<file path="src/rtl/xor_cipher_ctrl.sv">
// xor_cipher_ctrl: sequences RX FIFO bytes into a key buffer or through an XOR cipher to the TX FIFO.
module xor_cipher_ctrl #(
    parameter int DW   = 8,
    parameter int KMAX = 16,
    parameter int KW   = 4
) (
    input  logic          clk,
    input  logic          rst,
    input  logic          key_mode,
    input  logic          rx_empty,
    input  logic [DW-1:0] rx_data,
    output logic          rd_uart,
    input  logic          tx_full,
    output logic          wr_uart,
    output logic [DW-1:0] tx_data,
    output logic [KW:0]   key_len,
    output logic          key_ovf,
    output logic          busy
);
    typedef enum logic [2:0] {IDLE, POP, KEYWR, XOR, SEND} state_t;

    localparam logic [KW:0]   ONE    = (KW+1)'(1);
    localparam logic [KW:0]   KMAX_W = (KW+1)'(KMAX);
    localparam logic [KW-1:0] IDX1   = KW'(1);

    state_t        state;
    logic [DW-1:0] byte_reg;
    logic          mode_reg;
    logic          last_mode;
    logic [KW:0]   wptr;
    logic [KW-1:0] idx;
    logic [DW-1:0] key [KMAX];

    logic          new_sess;
    logic          key_we;
    logic [KW-1:0] key_wa;
    logic          idx_wrap;

    // A key session starts on the first key byte following cipher traffic (or reset)
    assign new_sess = mode_reg && !last_mode;
    assign key_we   = (state == KEYWR) && (new_sess || wptr < KMAX_W);
    assign key_wa   = new_sess ? '0 : wptr[KW-1:0];
    assign idx_wrap = {1'b0, idx} == key_len - ONE;
    assign wr_uart  = (state == SEND) && !tx_full;
    assign busy     = state != IDLE;

    always_ff @(posedge clk)
        if (key_we) key[key_wa] <= byte_reg;

    always_ff @(posedge clk or posedge rst) begin
        if (rst) begin
            state     <= IDLE;
            rd_uart   <= 1'b0;
            tx_data   <= '0;
            key_len   <= '0;
            key_ovf   <= 1'b0;
            idx       <= '0;
            wptr      <= '0;
            last_mode <= 1'b0;
            byte_reg  <= '0;
            mode_reg  <= 1'b0;
        end else begin
            rd_uart <= (state == IDLE) && !rx_empty;
            case (state)
                IDLE: if (!rx_empty) state <= POP;
                POP: begin
                    byte_reg <= rx_data;
                    mode_reg <= key_mode;
                    state    <= key_mode ? KEYWR : XOR;
                end
                KEYWR: begin
                    if (new_sess) begin
                        key_len <= ONE;
                        key_ovf <= 1'b0;
                        wptr    <= ONE;
                    end else if (wptr < KMAX_W) begin
                        wptr    <= wptr + ONE;
                        key_len <= wptr + ONE;
                    end else begin
                        key_ovf <= 1'b1;
                    end
                    idx       <= '0;
                    last_mode <= 1'b1;
                    state     <= IDLE;
                end
                XOR: begin
                    last_mode <= 1'b0;
                    if (key_len == '0) begin
                        tx_data <= byte_reg;
                    end else begin
                        tx_data <= byte_reg ^ key[idx];
                        idx     <= idx_wrap ? '0 : idx + IDX1;
                    end
                    state <= SEND;
                end
                SEND: if (!tx_full) state <= IDLE;
                default: state <= IDLE;
            endcase
        end
    end
endmodule

</file>
<file path="config.mk">
export PLATFORM = ihp-sg13g2
export DESIGN_NAME = xor_cipher_ctrl
export DESIGN_NICKNAME = d
export VERILOG_FILES = /design/src/rtl/xor_cipher_ctrl.sv
export SDC_FILE = /design/constraint.sdc
export NUM_CORES = 1
export LEC_CHECK = 0
export BUFFER_PORTS_ARGS = -buffer_cell sg13g2_buf_2
export CORE_MARGIN = 20
export CORE_UTILIZATION = 35
export DETAILED_ROUTE_END_ITERATION = 6
export GPL_TIMING_DRIVEN = 0
export PLACE_DENSITY = 0.63
export SLEW_MARGIN = 20
export SYNTH_ARGS = -nofsm -noshare
export SYNTH_HDL_FRONTEND = slang
export SYNTH_SLANG_ARGS = --single-unit
</file>
<file path="constraint.sdc">
create_clock -name clk -period 1.6 [get_ports clk]
set_input_delay 0.32 -clock clk [delete_from_list [all_inputs] [get_ports clk]]
set_output_delay 0.32 -clock clk [all_outputs]
set_load 0.01 [all_outputs]
</file>
# ---- Yosys cells after proc, flatten, opt, wreduce, memory -nomap -nowiden
# Memories as Yosys holds them, arrays and structs flattened.
# Cells that the tools add are included.
dict set report word_totals {
  regBits 32
  wordCells 57
  latchBits 0
  mem_bits_ro 0
  ramBits 128
  inputBits 13
  output_inout_bits 17
  mem_count 1
}
# memory words width read_ports rd_clocked_by_memory_dff write_ports line_no
set mem_list {}
lappend mem_list {key 16 8 1 0 1 32} ;# logic [DW-1:0] key [KMAX];
dict set report classes {
  mul 0
  addsub 3
  mux 16
  div 0
  bitwise 1
  n_eq_ne 9
  n_reduce_logical 17
  magnitude_cmp 1
  shifts 0
}
# op count
set ops {}
lappend ops {{$mux W4} 3}
lappend ops {{$pmux W3 S4} 1}
lappend ops {{$mux W5} 2}
lappend ops {{$mux W8} 1}
lappend ops {{$ne A2 B2 Y1 const B} 4}
lappend ops {{$pmux W4 S2} 1}
lappend ops {{$reduce_and A2 Y1} 4}
lappend ops {{$xor A8 B8 Y8} 1}
lappend ops {{$eq A3 B2 Y1 const B} 2}
lappend ops {{$mux W3} 2}
lappend ops {{$add A5 B1 Y5 const B} 1}
lappend ops {{$eq A4 B5 Y1} 1}
lappend ops {{$logic_not A5 Y1} 1}
lappend ops {{$lt A5 B5 Y1 const B} 1}
lappend ops {{$mux W1} 5}
lappend ops {{$sub A5 B1 Y5 const B} 1}
lappend ops {{$add A4 B1 Y4 const B} 1}
lappend ops {{$logic_and A1 B1 Y1} 4}
lappend ops {{$reduce_bool A2 Y1} 2}
lappend ops {{$eq A3 B1 Y1 const B} 1}
lappend ops {{$eq A3 B3 Y1 const B} 1}
lappend ops {{$logic_not A1 Y1} 3}
lappend ops {{$logic_not A3 Y1} 1}
lappend ops {{$reduce_bool A3 Y1} 1}
lappend ops {{other kinds (2)} 2}

# ---- Longest topological paths before layout
# Gate-level depths: netlist (run 1).
dict set report depth {
  word_depth 6
  mapped_depth 7
  ltp_nobuf 5
}

# ---- Least setup slack after synthesis (run 1)
# OpenSTA, ideal clock, no wires.
dict set report synth_path {
  path_type {flip-flop to flip-flop}
  from {reg idx[0]}
  to {reg tx_data[0]}
  arrival_ns 1.069
  period_less_slack_ns 1.195
  path_stages_with_launch 8
  setup_slack_ns 0.405
  path_buffers 2
  setup_ns 0.126
  t_required_ns 1.474
  path_cell_list {dfrbpq_1 -> buf_4 -> buf_2 -> mux2_1 -> mux4_1 -> a22oi_1 -> xor2_1 -> o21ai_1}
}
dict set report synth_via {
  elab_chain_len 3
}
# element line_no
set synth_rtl {}
lappend synth_rtl {{from (decl)} 31} ;# logic [KW-1:0] idx;
lappend synth_rtl {{from (signal assigned)} 92} ;# idx <= idx_wrap ? '0 : idx + IDX1;
lappend synth_rtl {{$mem_v2 Z16 W8} --}
lappend synth_rtl {{$xor A8 B8 Y8} 91} ;# tx_data <= byte_reg ^ key[idx];
lappend synth_rtl {{$mux W8} 88} ;# if (key_len == '0) begin
lappend synth_rtl {{to (signal assigned)} 89} ;# tx_data <= byte_reg;
lappend synth_rtl {{to (signal assigned)} 91}
lappend synth_rtl {{to (decl)} 15} ;# output logic [DW-1:0] tx_data,
# Every way passes these cells.
# A chain may end at the register's enable or synchronous reset.

# ---- Final worst setup path (run 1)
dict set report layout_path {
  from {reg idx[2]}
  to {reg tx_data[0]}
}
# The elaborated chain is that of the path after synthesis.

==> impl_metrics.env, run 1 <==
export IMPL_status="complete, but fails checks"
export IMPL_failed_checks="fanout limit"
export IMPL_synth_most_common_cell="mux2_1"
export IMPL_cap_viol_max_count=0
export IMPL_ys_top_cells_by_count="mux2_1 (179), dfrbpq_1 (160), nand2_1 (27), mux4_1 (24), buf_1 (23)"
export IMPL_critPathMaxFanout=8
export IMPL_buffer_ports_inserted=29
export IMPL_synth_flop_cell="dfrbpq_1"
export IMPL_cpPeakStageDelay_ns=0.21
export IMPL_grt_max_degree=17
export IMPL_leakage_nw=1500
export IMPL_slew_viol_final=0
export IMPL_drv_fanout=1
export IMPL_hold_buffers=0
export IMPL_hold_path_class="input pin to flip-flop"
export IMPL_hold_depth=2
export IMPL_area_sequential_mm2=0.00784
export IMPL_n_tap_cell=0
export IMPL_synthTopCellsByArea="dfrbpq_1 (56%), mux2_1 (23%), mux4_1 (6.6%)"
export IMPL_report_final_hold_viol_count=0
export IMPL_crit_family="buffers and inverters"
export IMPL_fin_cells=818
export IMPL_cp_arrival_ns=1.80
export IMPL_ir_drop_v=0.0356
export IMPL_num_io_pins=30
export IMPL_crit_type="flip-flop to flip-flop"
export IMPL_hpwl_mm=19.3
export IMPL_drt_wirelength_per_cell_um=33.6
export IMPL_synth_comb_area_leader="multiplexers"
export IMPL_final_util_pct=43.8
export IMPL_worst_pin_slew_ns=0.365
export IMPL_nNetsFinal=833
export IMPL_slowest_stage="buf_2"
export IMPL_clk_pin_slew_ns=0.03
export IMPL_worstPathRequired_ns=1.85
export IMPL_numCtsBuffers=49
export IMPL_largest_reg_flops=128
export IMPL_ant_nets=0
export IMPL_netlist_cell_type_count=32
export IMPL_die_area_mm2=0.0574
export IMPL_multi_input_area_mm2=0.00551
export IMPL_synthMuxAreaShare_pct=29.9
export IMPL_syn_inst=562
export IMPL_drive_gt1_share_pct=16.6
export IMPL_antenna_found_initial=0
export IMPL_whs_ns=0.0788
export IMPL_hold_start="rx_empty"
export IMPL_clk_latency_ns=0.37
export IMPL_grt_ovfl_total=0
export IMPL_reg2regPathDepth=9
export IMPL_placed_cells=763
export IMPL_cts_sinks=160
export IMPL_synth_avg_cell_area_um2=24.8
export IMPL_power_density_mw_per_mm2=965
export IMPL_root_buffer="buf_8"
export IMPL_reg2reg_slack_ns=0.05
export IMPL_initial_core_util_pct=35.6
export IMPL_crit_path_end_kind="flip-flop"
export IMPL_synth_seq_cells=160
export IMPL_grtUsageTotal_pct=6.48
export IMPL_wl_mm=27.5
export IMPL_area_growth_pct=23.1
export IMPL_diodes=0
export IMPL_clock_fmax_ghz=0.645
export IMPL_die_x_um=240
export IMPL_core_area_mm2=0.0392
export IMPL_fin_worst_skew_ns=0.00899
export IMPL_rows=52
export IMPL_viasPerCell=5.98
export IMPL_start_kind="flip-flop"
export IMPL_timing_rr_end="tx_data[0]$_DFFE_PP0P_"
export IMPL_die_height_um=240
export IMPL_crit_top_cell="buf_2"
export IMPL_fillCellCount=2209
export IMPL_vias=4888
export IMPL_drc=0
export IMPL_finalSetupViolations=0
export IMPL_ys_seq_area_share_pct=56.2
export IMPL_synth_compound_area_share_pct=3.43
export IMPL_yosys_area_share_simple_pct=4.99
export IMPL_cts_max_path_buffers=3
export IMPL_synth_xor_area_share_pct=1.15
export IMPL_first_pass_iters=4
export IMPL_first_iter_violations=143
export IMPL_period_minus_slack_ns=1.55
export IMPL_reg2reg_from="idx[2]$_DFFE_PP0P_"
export IMPL_grt_pass1_vias=5350
export IMPL_hold_end="rd_uart$_DFF_PP0_"
export IMPL_total_power_mw=16.6
export IMPL_synth_area_mm2=0.0139
export IMPL_cts_htree_levels=5
export IMPL_gp_congestion=0.482
export IMPL_cp_num_buf_inv=5
export IMPL_cts_tree="built"
export IMPL_synth_top_cell_area_share_pct=56.2
export IMPL_path_cells="buf_2 > buf_4 > buf_2 > buf_2 > buf_2 > mux4_1 > a22oi_1 > xor2_1 > o21ai_1"
export IMPL_grt_pass1_wl_mm=40.8
export IMPL_finalCritPeriodShare_pct=96.8
export IMPL_worst_slew_margin_rel_pct=85.5
export IMPL_ys_warn_count=1
export IMPL_synth_top_cell_by_area="dfrbpq_1"
[cells by family (layout without fill, tap and decap cells)]
logic type,Yosys count,in the layout
other cells,1,128
compound gates,47,47
simple gates,76,76
mux,203,203
xor+xnor,11,11
flops,160,160
buf+inv,64,193
[worst max path at each step]
stage,startpoint,endpoint,slack [ns],cells past startpoint
6_report,idx[2]$_DFFE_PP0P_,tx_data[0]$_DFFE_PP0P_,0.05,9
2_1_floorplan,idx[0]$_DFFE_PP0P_,tx_data[0]$_DFFE_PP0P_,0.40,7
4_1_cts,idx[0]$_DFFE_PP0P_,tx_data[2]$_DFFE_PP0P_,0.01,9
5_1_grt,state[1]$_DFFE_PP0P_,key[11][3]$_DFFE_PP_,-0.002,9
3_5_place_dp,idx[0]$_DFFE_PP0P_,tx_data[4]$_DFFE_PP0P_,-0.48,9
3_3_place_gp,idx[0]$_DFFE_PP0P_,tx_data[4]$_DFFE_PP0P_,0.03,7
[report_power, final]
group          internal (mW)  switching, mW
Clock                   2.96           1.34
Sequential              7.37          0.434
Combinational           2.37           2.08
Total                   12.7           3.85
[cell type report]
class	instances	share of cell area [%]
clock buffer	49	8.77
inverter	7	0.222
timing repair buffer	80	4.33
sequential	160	45.7
buffer	57	3.48
tie	128	5.42
multi-input combinational	337	32.1
[per-stage QoR]
step | setup slack, ns | instance area, um^2 | setup TNS (ns)
2_1_floorplan | 0.405 | 14900 | 0
3_3_place_gp | 0.0321 | 15100 | 0
3_5_place_dp | -0.475 | 15400 | -5.13
4_1_cts | 0.0122 | 17000 | 0
5_1_grt | -0.00181 | 17200 | -0.00327
6_report | 0.0506 | 17200 | 0
[layout by cell type (no fill, tap or decap)]
| cell | n |
|---|---|
| or2_1 | 3 |
| a21oi_2 | 2 |
| o21ai_1 | 20 |
| mux4_1 | 24 |
| nand3_1 | 5 |
| nor2b_1 | 5 |
| nand2b_1 | 4 |
| buf_16 | 16 |
| xnor2_1 | 3 |
| tiehi | 128 |
| or3_1 | 1 |
| mux2_1 | 179 |
| a21o_1 | 3 |
| nor3_2 | 1 |
| nor2b_2 | 1 |
| dfrbpq_1 | 160 |
| nor4_2 | 5 |
| buf_2 | 51 |
| nor2_1 | 15 |
| nor3_1 | 2 |
| buf_8 | 40 |
| a221oi_1 | 1 |
| nand4_1 | 1 |
| and2_1 | 3 |
| nand2b_2 | 1 |
| or4_1 | 1 |
| a21oi_1 | 7 |
| a22oi_1 | 14 |
| xor2_1 | 8 |
| inv_1 | 7 |
| nand2_1 | 27 |
| buf_4 | 19 |
| buf_1 | 60 |
| nor4_1 | 1 |
[repair_timing]
action,in CTS,in global routing
endpoints found under the setup margin,20,68
setup buffers,0,6
pin swaps,1,5
gates resized for setup,18,12
[per-layer routing]
layer   part of all wire [%]  wire length [um]  track usage [%]
Metal2                    52             14400             15.2
Metal5                 0.029                 8                0
Metal3                    47             12900             11.1
Metal4                  0.89               244                0
(Power assumes the default switching activity.)
==> run 2: changes to the inputs <==
==> constraint.sdc (replaced) <==
create_clock -name clk -period 1.7 [get_ports clk]
set_input_delay 0.34 -clock clk [delete_from_list [all_inputs] [get_ports clk]]
set_output_delay 0.34 -clock clk [all_outputs]
set_load 0.01 [all_outputs]
==> run 2 against run 1 <==
Compared with the run above:
- the flow still finishes with violations (fanout limit)
- count of clock-buffer cells in the layout unchanged
- die area unchanged
- power down 6.3%
- critical path depth unchanged
- register-to-register slack better by 0.03 ns
- design area down 0.62%
- combinational power down 7.4%
- first-iteration DRC count up 15%
- clock power down 5.8%
- largest power group unchanged
==> impl_metrics.env, run 2 (synthesis gave the netlist of run 1 again) <==
export IMPL_status="complete, but fails checks"
export IMPL_failed_checks="fanout limit"
export IMPL_cp_arrival_ns=1.86
export IMPL_rows=52
export IMPL_num_io_pins=30
export IMPL_clk_latency_ns=0.37
export IMPL_fillCellCount=2218
export IMPL_worstPathRequired_ns=1.94
export IMPL_diodes=0
export IMPL_vias=4851
export IMPL_antenna_found_initial=0
export IMPL_pwr_share_comb_pct=26.5
export IMPL_grt_pass1_wl_mm=40.8
export IMPL_die_x_um=240
export IMPL_first_pass_iters=4
export IMPL_cap_viol_max_count=0
export IMPL_report_final_hold_viol_count=0
export IMPL_worst_slew_margin_rel_pct=86.1
export IMPL_cts_sinks=160
export IMPL_cts_tree="built"
export IMPL_wl_metal4_um=397
export IMPL_viasPerCell=5.94
export IMPL_root_buffer="buf_8"
export IMPL_power_density_mw_per_mm2=909
export IMPL_hold_path_class="input pin to flip-flop"
export IMPL_slew_viol_final=0
export IMPL_wirelength_metal2_mm=14.1
export IMPL_setup_tns_ns=0
export IMPL_nNetsFinal=831
export IMPL_area_sequential_mm2=0.00784
export IMPL_placed_area_mm2=0.0154
export IMPL_finalCritPeriodShare_pct=95.4
export IMPL_drive_gt1_share_pct=16.1
export IMPL_leakage_nw=1510
export IMPL_wl_metal3_mm=12.9
export IMPL_grt_pass1_vias=5355
export IMPL_final_common_cell="mux2_1"
export IMPL_hold_buffers=0
export IMPL_die_area_mm2=0.0574
export IMPL_ant_nets=0
export IMPL_cellInternalPower_mw=11.9
export IMPL_finalSetupViolations=0
export IMPL_highest_layer="Metal4"
export IMPL_hpwl_mm=19.3
export IMPL_clock_fmax_ghz=0.617
export IMPL_whs_ns=0.0994
export IMPL_crit_type="flip-flop to flip-flop"
export IMPL_wl_mm=27.4
export IMPL_multi_input_area_mm2=0.00551
export IMPL_switching_share_pct=23.2
export IMPL_core_area_mm2=0.0392
export IMPL_n_tap_cell=0
export IMPL_critPathMaxFanout=8
export IMPL_drv_fanout=1
export IMPL_numCtsBuffers=49
export IMPL_grt_max_degree=17
export IMPL_buffer_ports_inserted=29
export IMPL_cts_max_path_buffers=3
export IMPL_grtUsageTotal_pct=6.48
export IMPL_area_growth_pct=22.3
export IMPL_die_height_um=240
export IMPL_gp_congestion=0.482
export IMPL_mostFrequentLayoutCells="mux2_1 (179), dfrbpq_1 (160), tiehi (128), buf_1 (63), buf_2 (53)"
export IMPL_grt_ovfl_total=0
export IMPL_start_kind="flip-flop"
export IMPL_fin_worst_skew_ns=0.00777
export IMPL_first_iter_violations=164
export IMPL_clk_pin_slew_ns=0.03
export IMPL_crit_path_end_kind="flip-flop"
export IMPL_initial_core_util_pct=35.6
export IMPL_largest_reg_flops=128
export IMPL_drc=0
export IMPL_ir_drop_v=0.0336
export IMPL_drt_wirelength_per_cell_um=33.6
export IMPL_fin_area_mm2=0.0170
export IMPL_clkPwrFrac_pct=26.1
export IMPL_worst_pin_slew_ns=0.350
export IMPL_cts_htree_levels=5
export IMPL_total_power_mw=15.5
export IMPL_period_minus_slack_ns=1.62
export IMPL_power_switching_mw=3.60
export IMPL_seq_power_share_pct=47.4
export IMPL_final_util_pct=43.5
-- run 2: per-stage QoR --
| step | cells | worst slack (ns) |
|---|---|---|
| 6_report | 816 | 0.0788 |
| 5_1_grt | 816 | -0.0150 |
| 4_1_cts | 812 | 0.0179 |
| 2_1_floorplan | 689 | 0.505 |
| 3_3_place_gp | 718 | 0.119 |
| 3_5_place_dp | 763 | -0.375 |
-- run 2: final timing paths --
check                                                to  slack, ns              startpoint  cells past startpoint
worst max-delay path             tx_data[7]$_DFFE_PP0P_       0.08      idx[0]$_DFFE_PP0P_                      9
worst min-delay path                  rd_uart$_DFF_PP0_        0.1                rx_empty                      2
worst max register to register   tx_data[7]$_DFFE_PP0P_       0.08      idx[0]$_DFFE_PP0P_                      9
worst min register to register   tx_data[2]$_DFFE_PP0P_       0.28  tx_data[2]$_DFFE_PP0P_                      2
max in group asynchronous        tx_data[0]$_DFFE_PP0P_       0.74                     rst                      5
min in group asynchronous       byte_reg[7]$_DFFE_PP0P_       0.43                     rst                      3
-- run 2: final cells by class --
class                           instances  area share (%)
Buffer                                 57            3.27
Multi-Input combinational cell        337            32.3
Clock buffer                           49            8.82
Inverter                                7           0.223
Tie cell                              128            5.45
Sequential cell                       160            46.0
Timing Repair Buffer                   78            3.96
-- run 2: worst max-delay path, stage by stage (launching register included) --
cell and delay (ns):
dfrbpq_1 0.17, buf_4 0.09, buf_2 0.15, buf_2 0.14, buf_4 0.15, mux2_1 0.18
mux4_1 0.21, a22oi_1 0.11, xor2_1 0.21, o21ai_1 0.09
-- run 2: repair_timing --
item	CTS	global route
setup buffers	0	4
pin swaps	0	1
gates resized for setup	10	6
endpoints found under the setup margin	16	15
-- run 2: routing by layer --
| layer | vias to the layer above | global-route usage [%] |
|---|---|---|
| Metal4 | 0 | 0 |
| Metal1 | 2563 | - |
| Metal2 | 2231 | 15.2 |
| Metal3 | 57 | 11.1 |
| Metal5 | - | 0 |
-- run 2: power by group through the flow --
| stage | logic (mW) | clock network [mW] | registers (mW) |
|---|---|---|---|
| floorplan | 2.90 | 0 | 7.28 |
| global placement | 3.85 | 0 | 7.37 |
| detailed placement | 4.06 | 0 | 7.39 |
| CTS | 4.11 | 4.08 | 7.35 |
| global route | 4.48 | 4.26 | 7.44 |
| finish | 4.11 | 4.05 | 7.34 |
==> run 3: changes to the inputs <==
--- a/config.mk
+++ b/config.mk
@@ -5,6 +5,7 @@
 export SDC_FILE = /design/constraint.sdc
 export NUM_CORES = 1
 export LEC_CHECK = 0
+export ABC_AREA = 1
 export BUFFER_PORTS_ARGS = -buffer_cell sg13g2_buf_2
 export CORE_MARGIN = 20
 export CORE_UTILIZATION = 35
==> constraint.sdc (replaced) <==
create_clock -name clk -period 2.02 [get_ports clk]
set_input_delay 0.404 -clock clk [delete_from_list [all_inputs] [get_ports clk]]
set_output_delay 0.404 -clock clk [all_outputs]
set_load 0.01 [all_outputs]
==> run 3 against run 2 <==
Compared with the run above:
- the flow still finishes with violations (fanout limit)
- sequential power fell by 22%
- power down 18%
- worst hold slack gained 0.053 ns
- count of clock-buffer cells in the layout is the same
- register-to-register slack improved by 0.12 ns
- combinational power shrank 16%
- non-clock buffer count is 17 higher
- sequential share of layout area is 1.2 points lower
- critical path type unchanged
- critical endpoint is now tx_data[4]$_DFFE_PP0P_
==> impl_metrics.env, run 3 <==
export IMPL_synth_most_common_cell="nand2_1"
export IMPL_initial_core_util_pct=36.0
export IMPL_wl_metal4_mm=1.70
export IMPL_root_buffer="buf_8"
export IMPL_die_height_um=242
export IMPL_leakage_nw=1480
export IMPL_ys_warn_count=1
export IMPL_rsz0062_at_grt="no"
export IMPL_failed_checks="fanout limit"
export IMPL_drive_gt1_share_pct=12.2
export IMPL_fillCellCount=2380
export IMPL_wl_mm=35.1
export IMPL_hold_end="rd_uart$_DFF_PP0_"
export IMPL_drc=0
export IMPL_netlist_cell_type_count=27
export IMPL_clk_pin_slew_ns=0.03
export IMPL_critPathMaxFanout=8
export IMPL_slowest_stage="nand3_1"
export IMPL_setup_tns_ns=0
export IMPL_seq_power_share_pct=45.5
export IMPL_finalSetupViolations=0
export IMPL_synth_area_mm2=0.0143
export IMPL_cellInternalPower_mw=8.91
export IMPL_fin_worst_skew_ns=0.00606
export IMPL_clock_fmax_ghz=0.549
export IMPL_die_area_mm2=0.0585
export IMPL_reg2reg_from="idx[0]$_DFFE_PP0P_"
export IMPL_core_area_mm2=0.0396
export IMPL_period_minus_slack_ns=1.82
export IMPL_switching_share_pct=29.5
export IMPL_pwr_share_comb_pct=27.4
export IMPL_hold_depth=2
export IMPL_power_density_mw_per_mm2=723
export IMPL_area_growth_pct=22.6
export IMPL_synth_top_cell_by_area="dfrbpq_1"
export IMPL_viasPerCell=5.91
export IMPL_drv_fanout=1
export IMPL_diodes=0
export IMPL_finalCritPeriodShare_pct=90.1
export IMPL_start_kind="flip-flop"
export IMPL_hpwl_mm=26.7
export IMPL_cp_arrival_ns=2.08
export IMPL_wirelength_metal2_mm=17.2
export IMPL_placed_cells=1144
export IMPL_num_io_pins=30
export IMPL_antenna_found_initial=0
export IMPL_ant_nets=0
export IMPL_grt_pass1_wl_mm=52.1
export IMPL_largest_reg_flops=128
export IMPL_crit_path_end_kind="flip-flop"
export IMPL_synth_avg_cell_area_um2=15.4
export IMPL_total_power_mw=12.6
export IMPL_report_final_hold_viol_count=0
export IMPL_path_cells="buf_2 > buf_2 > buf_1 > buf_1 > buf_2 > o21ai_1 > nand3_1 > nand2_1 > nand2_1 > nand2_1 > nand2_1 > nand3_1 > nand2_1"
export IMPL_cts_tree="built"
export IMPL_ys_seq_area_share_pct=54.9
export IMPL_first_pass_iters=4
export IMPL_slew_viol_final=0
export IMPL_cpPeakStageDelay_ns=0.22
export IMPL_gp_congestion=0.488
export IMPL_critPathLaunch="idx[0]$_DFFE_PP0P_"
export IMPL_syn_inst=924
export IMPL_die_x_um=242
export IMPL_rows=52
export IMPL_grt_pass1_vias=6944
export IMPL_final_common_cell="nand2_1"
export IMPL_timing_rr_end="tx_data[4]$_DFFE_PP0P_"
export IMPL_hold_start="rx_empty"
export IMPL_grtUsageTotal_pct=8.14
export IMPL_vias=7062
export IMPL_reg2regPathDepth=13
export IMPL_whs_ns=0.152
export IMPL_cap_viol_max_count=0
export IMPL_first_iter_violations=391
export IMPL_drt_wirelength_per_cell_um=29.4
export IMPL_reg2reg_slack_ns=0.20
export IMPL_worst_slew_margin_rel_pct=85.3
export IMPL_worstPathRequired_ns=2.28
export IMPL_clk_latency_ns=0.38
export IMPL_cts_sinks=160
export IMPL_ys_top_cells_by_count="nand2_1 (250), dfrbpq_1 (160), o21ai_1 (152), nand3_1 (89), inv_1 (50)"
export IMPL_synth_seq_cells=160
export IMPL_cts_max_path_buffers=3
export IMPL_status="complete, but fails checks"
export IMPL_fin_cells=1195
export IMPL_nNetsFinal=1210
export IMPL_n_tap_cell=0
export IMPL_clkPwrFrac_pct=27.1
export IMPL_cts_htree_levels=5
export IMPL_worst_pin_slew_ns=0.369
export IMPL_power_switching_mw=3.73
export IMPL_grt_max_degree=17
export IMPL_synth_flop_cell="dfrbpq_1"
export IMPL_synthTopCellsByArea="dfrbpq_1 (55%), nand2_1 (13%), o21ai_1 (9.7%)"
export IMPL_final_util_pct=44.1
export IMPL_ir_drop_v=0.0195
export IMPL_grt_ovfl_total=0
export IMPL_numCtsBuffers=49
export IMPL_mostFrequentLayoutCells="nand2_1 (250), dfrbpq_1 (160), o21ai_1 (152), tiehi (128), nand3_1 (89)"
export IMPL_synth_top_cell_area_share_pct=54.9
export IMPL_crit_top_cell="nand2_1"
export IMPL_crit_type="flip-flop to flip-flop"
export IMPL_buffer_ports_inserted=29
export IMPL_wl_metal3_mm=16.1
export IMPL_hold_path_class="input pin to flip-flop"
-- run 3: changes by cell type after synthesis, moves of 16 or more --
| cell | previous run | this run |
|---|---|---|
| nor2_1 | 15 | 35 |
| nand3_1 | 5 | 89 |
| a21oi_1 | 7 | 34 |
| nand2b_1 | 4 | 31 |
| mux4_1 | 24 | 0 |
| inv_1 | 7 | 50 |
| nand2_2 | 0 | 16 |
| mux2_1 | 179 | 0 |
| nand2_1 | 27 | 250 |
| o21ai_1 | 20 | 152 |
-- run 3: worst max-delay path, delay by kind of cell (launching register included) --
family	cells	cell delay, ns
flops	1	0.18
compound gates	1	0.15
buf+inv	5	0.78
simple gates	7	0.60
-- run 3: cell families after synthesis --
| group | after synthesis | synth area share [%] |
|---|---|---|
| AOI/OAI and AO/OA | 190 | 12.2 |
| xor gates and xnor gates | 6 | 0.610 |
| DFF | 160 | 54.9 |
| and+or+nand+nor | 456 | 26.0 |
| buffers and inverters | 111 | 6.27 |
| other | 1 | 0.0509 |
-- run 3: worst max path at each step --
stage,endpoint,slack (ns),depth (start not counted)
after CTS,tx_data[5]$_DFFE_PP0P_,0.06,13
after detailed placement,tx_data[4]$_DFFE_PP0P_,-0.03,14
after global routing,tx_data[4]$_DFFE_PP0P_,0.01,14
after floorplan,key[1][6]$_DFFE_PP_,0.75,12
after global placement,key[1][5]$_DFFE_PP_,0.29,11
final,tx_data[4]$_DFFE_PP0P_,0.20,13
-- run 3: routing by layer --
| metal | vias to the layer above | global-route usage (%) | share of wire [%] |
|---|---|---|---|
| Metal4 | 9 | 0.164 | 4.8 |
| Metal3 | 233 | 13.6 | 46 |
| Metal5 | - | 0 | 0.22 |
| Metal1 | 3566 | - | - |
| Metal2 | 3254 | 19.4 | 49 |
-- run 3: cell type report --
class,instances,area [um^2],share of cell area (%)
buffer,57,584,3.34
clock buffer,49,1500,8.60
inverter,54,312,1.78
multi-input combinational,652,5530,31.6
sequential,160,7840,44.8
tie,128,929,5.31
timing repair buffer,95,795,4.54
-- run 3: metrics by stage --
stage,cell area [um^2],worst slack (ns)
finish,17500,0.200
global route,17500,0.0121
CTS,17400,0.0569
detailed placement,15900,-0.0272
global placement,15500,0.286
floorplan,15200,0.753
-- run 3: power by group through the flow --
stage / clock, mW / combinational (mW) / sequential, mW
2_1_floorplan: 0 / 1.98 / 5.73
3_5_place_dp: 0 / 3.39 / 5.79
4_1_cts: 3.43 / 3.41 / 5.76
6_report: 3.42 / 3.46 / 5.76
3_3_place_gp: 0 / 3.08 / 5.77
5_1_grt: 3.59 / 3.86 / 5.82
-- run 3: timing repair --
item                       in CTS  in global routing
hold buffers                    0                  0
pin swaps                       0                  3
setup buffers                   0                  2
setup endpoints to repair       4                 48
resized for setup               2                  8
cloned                          0                  0
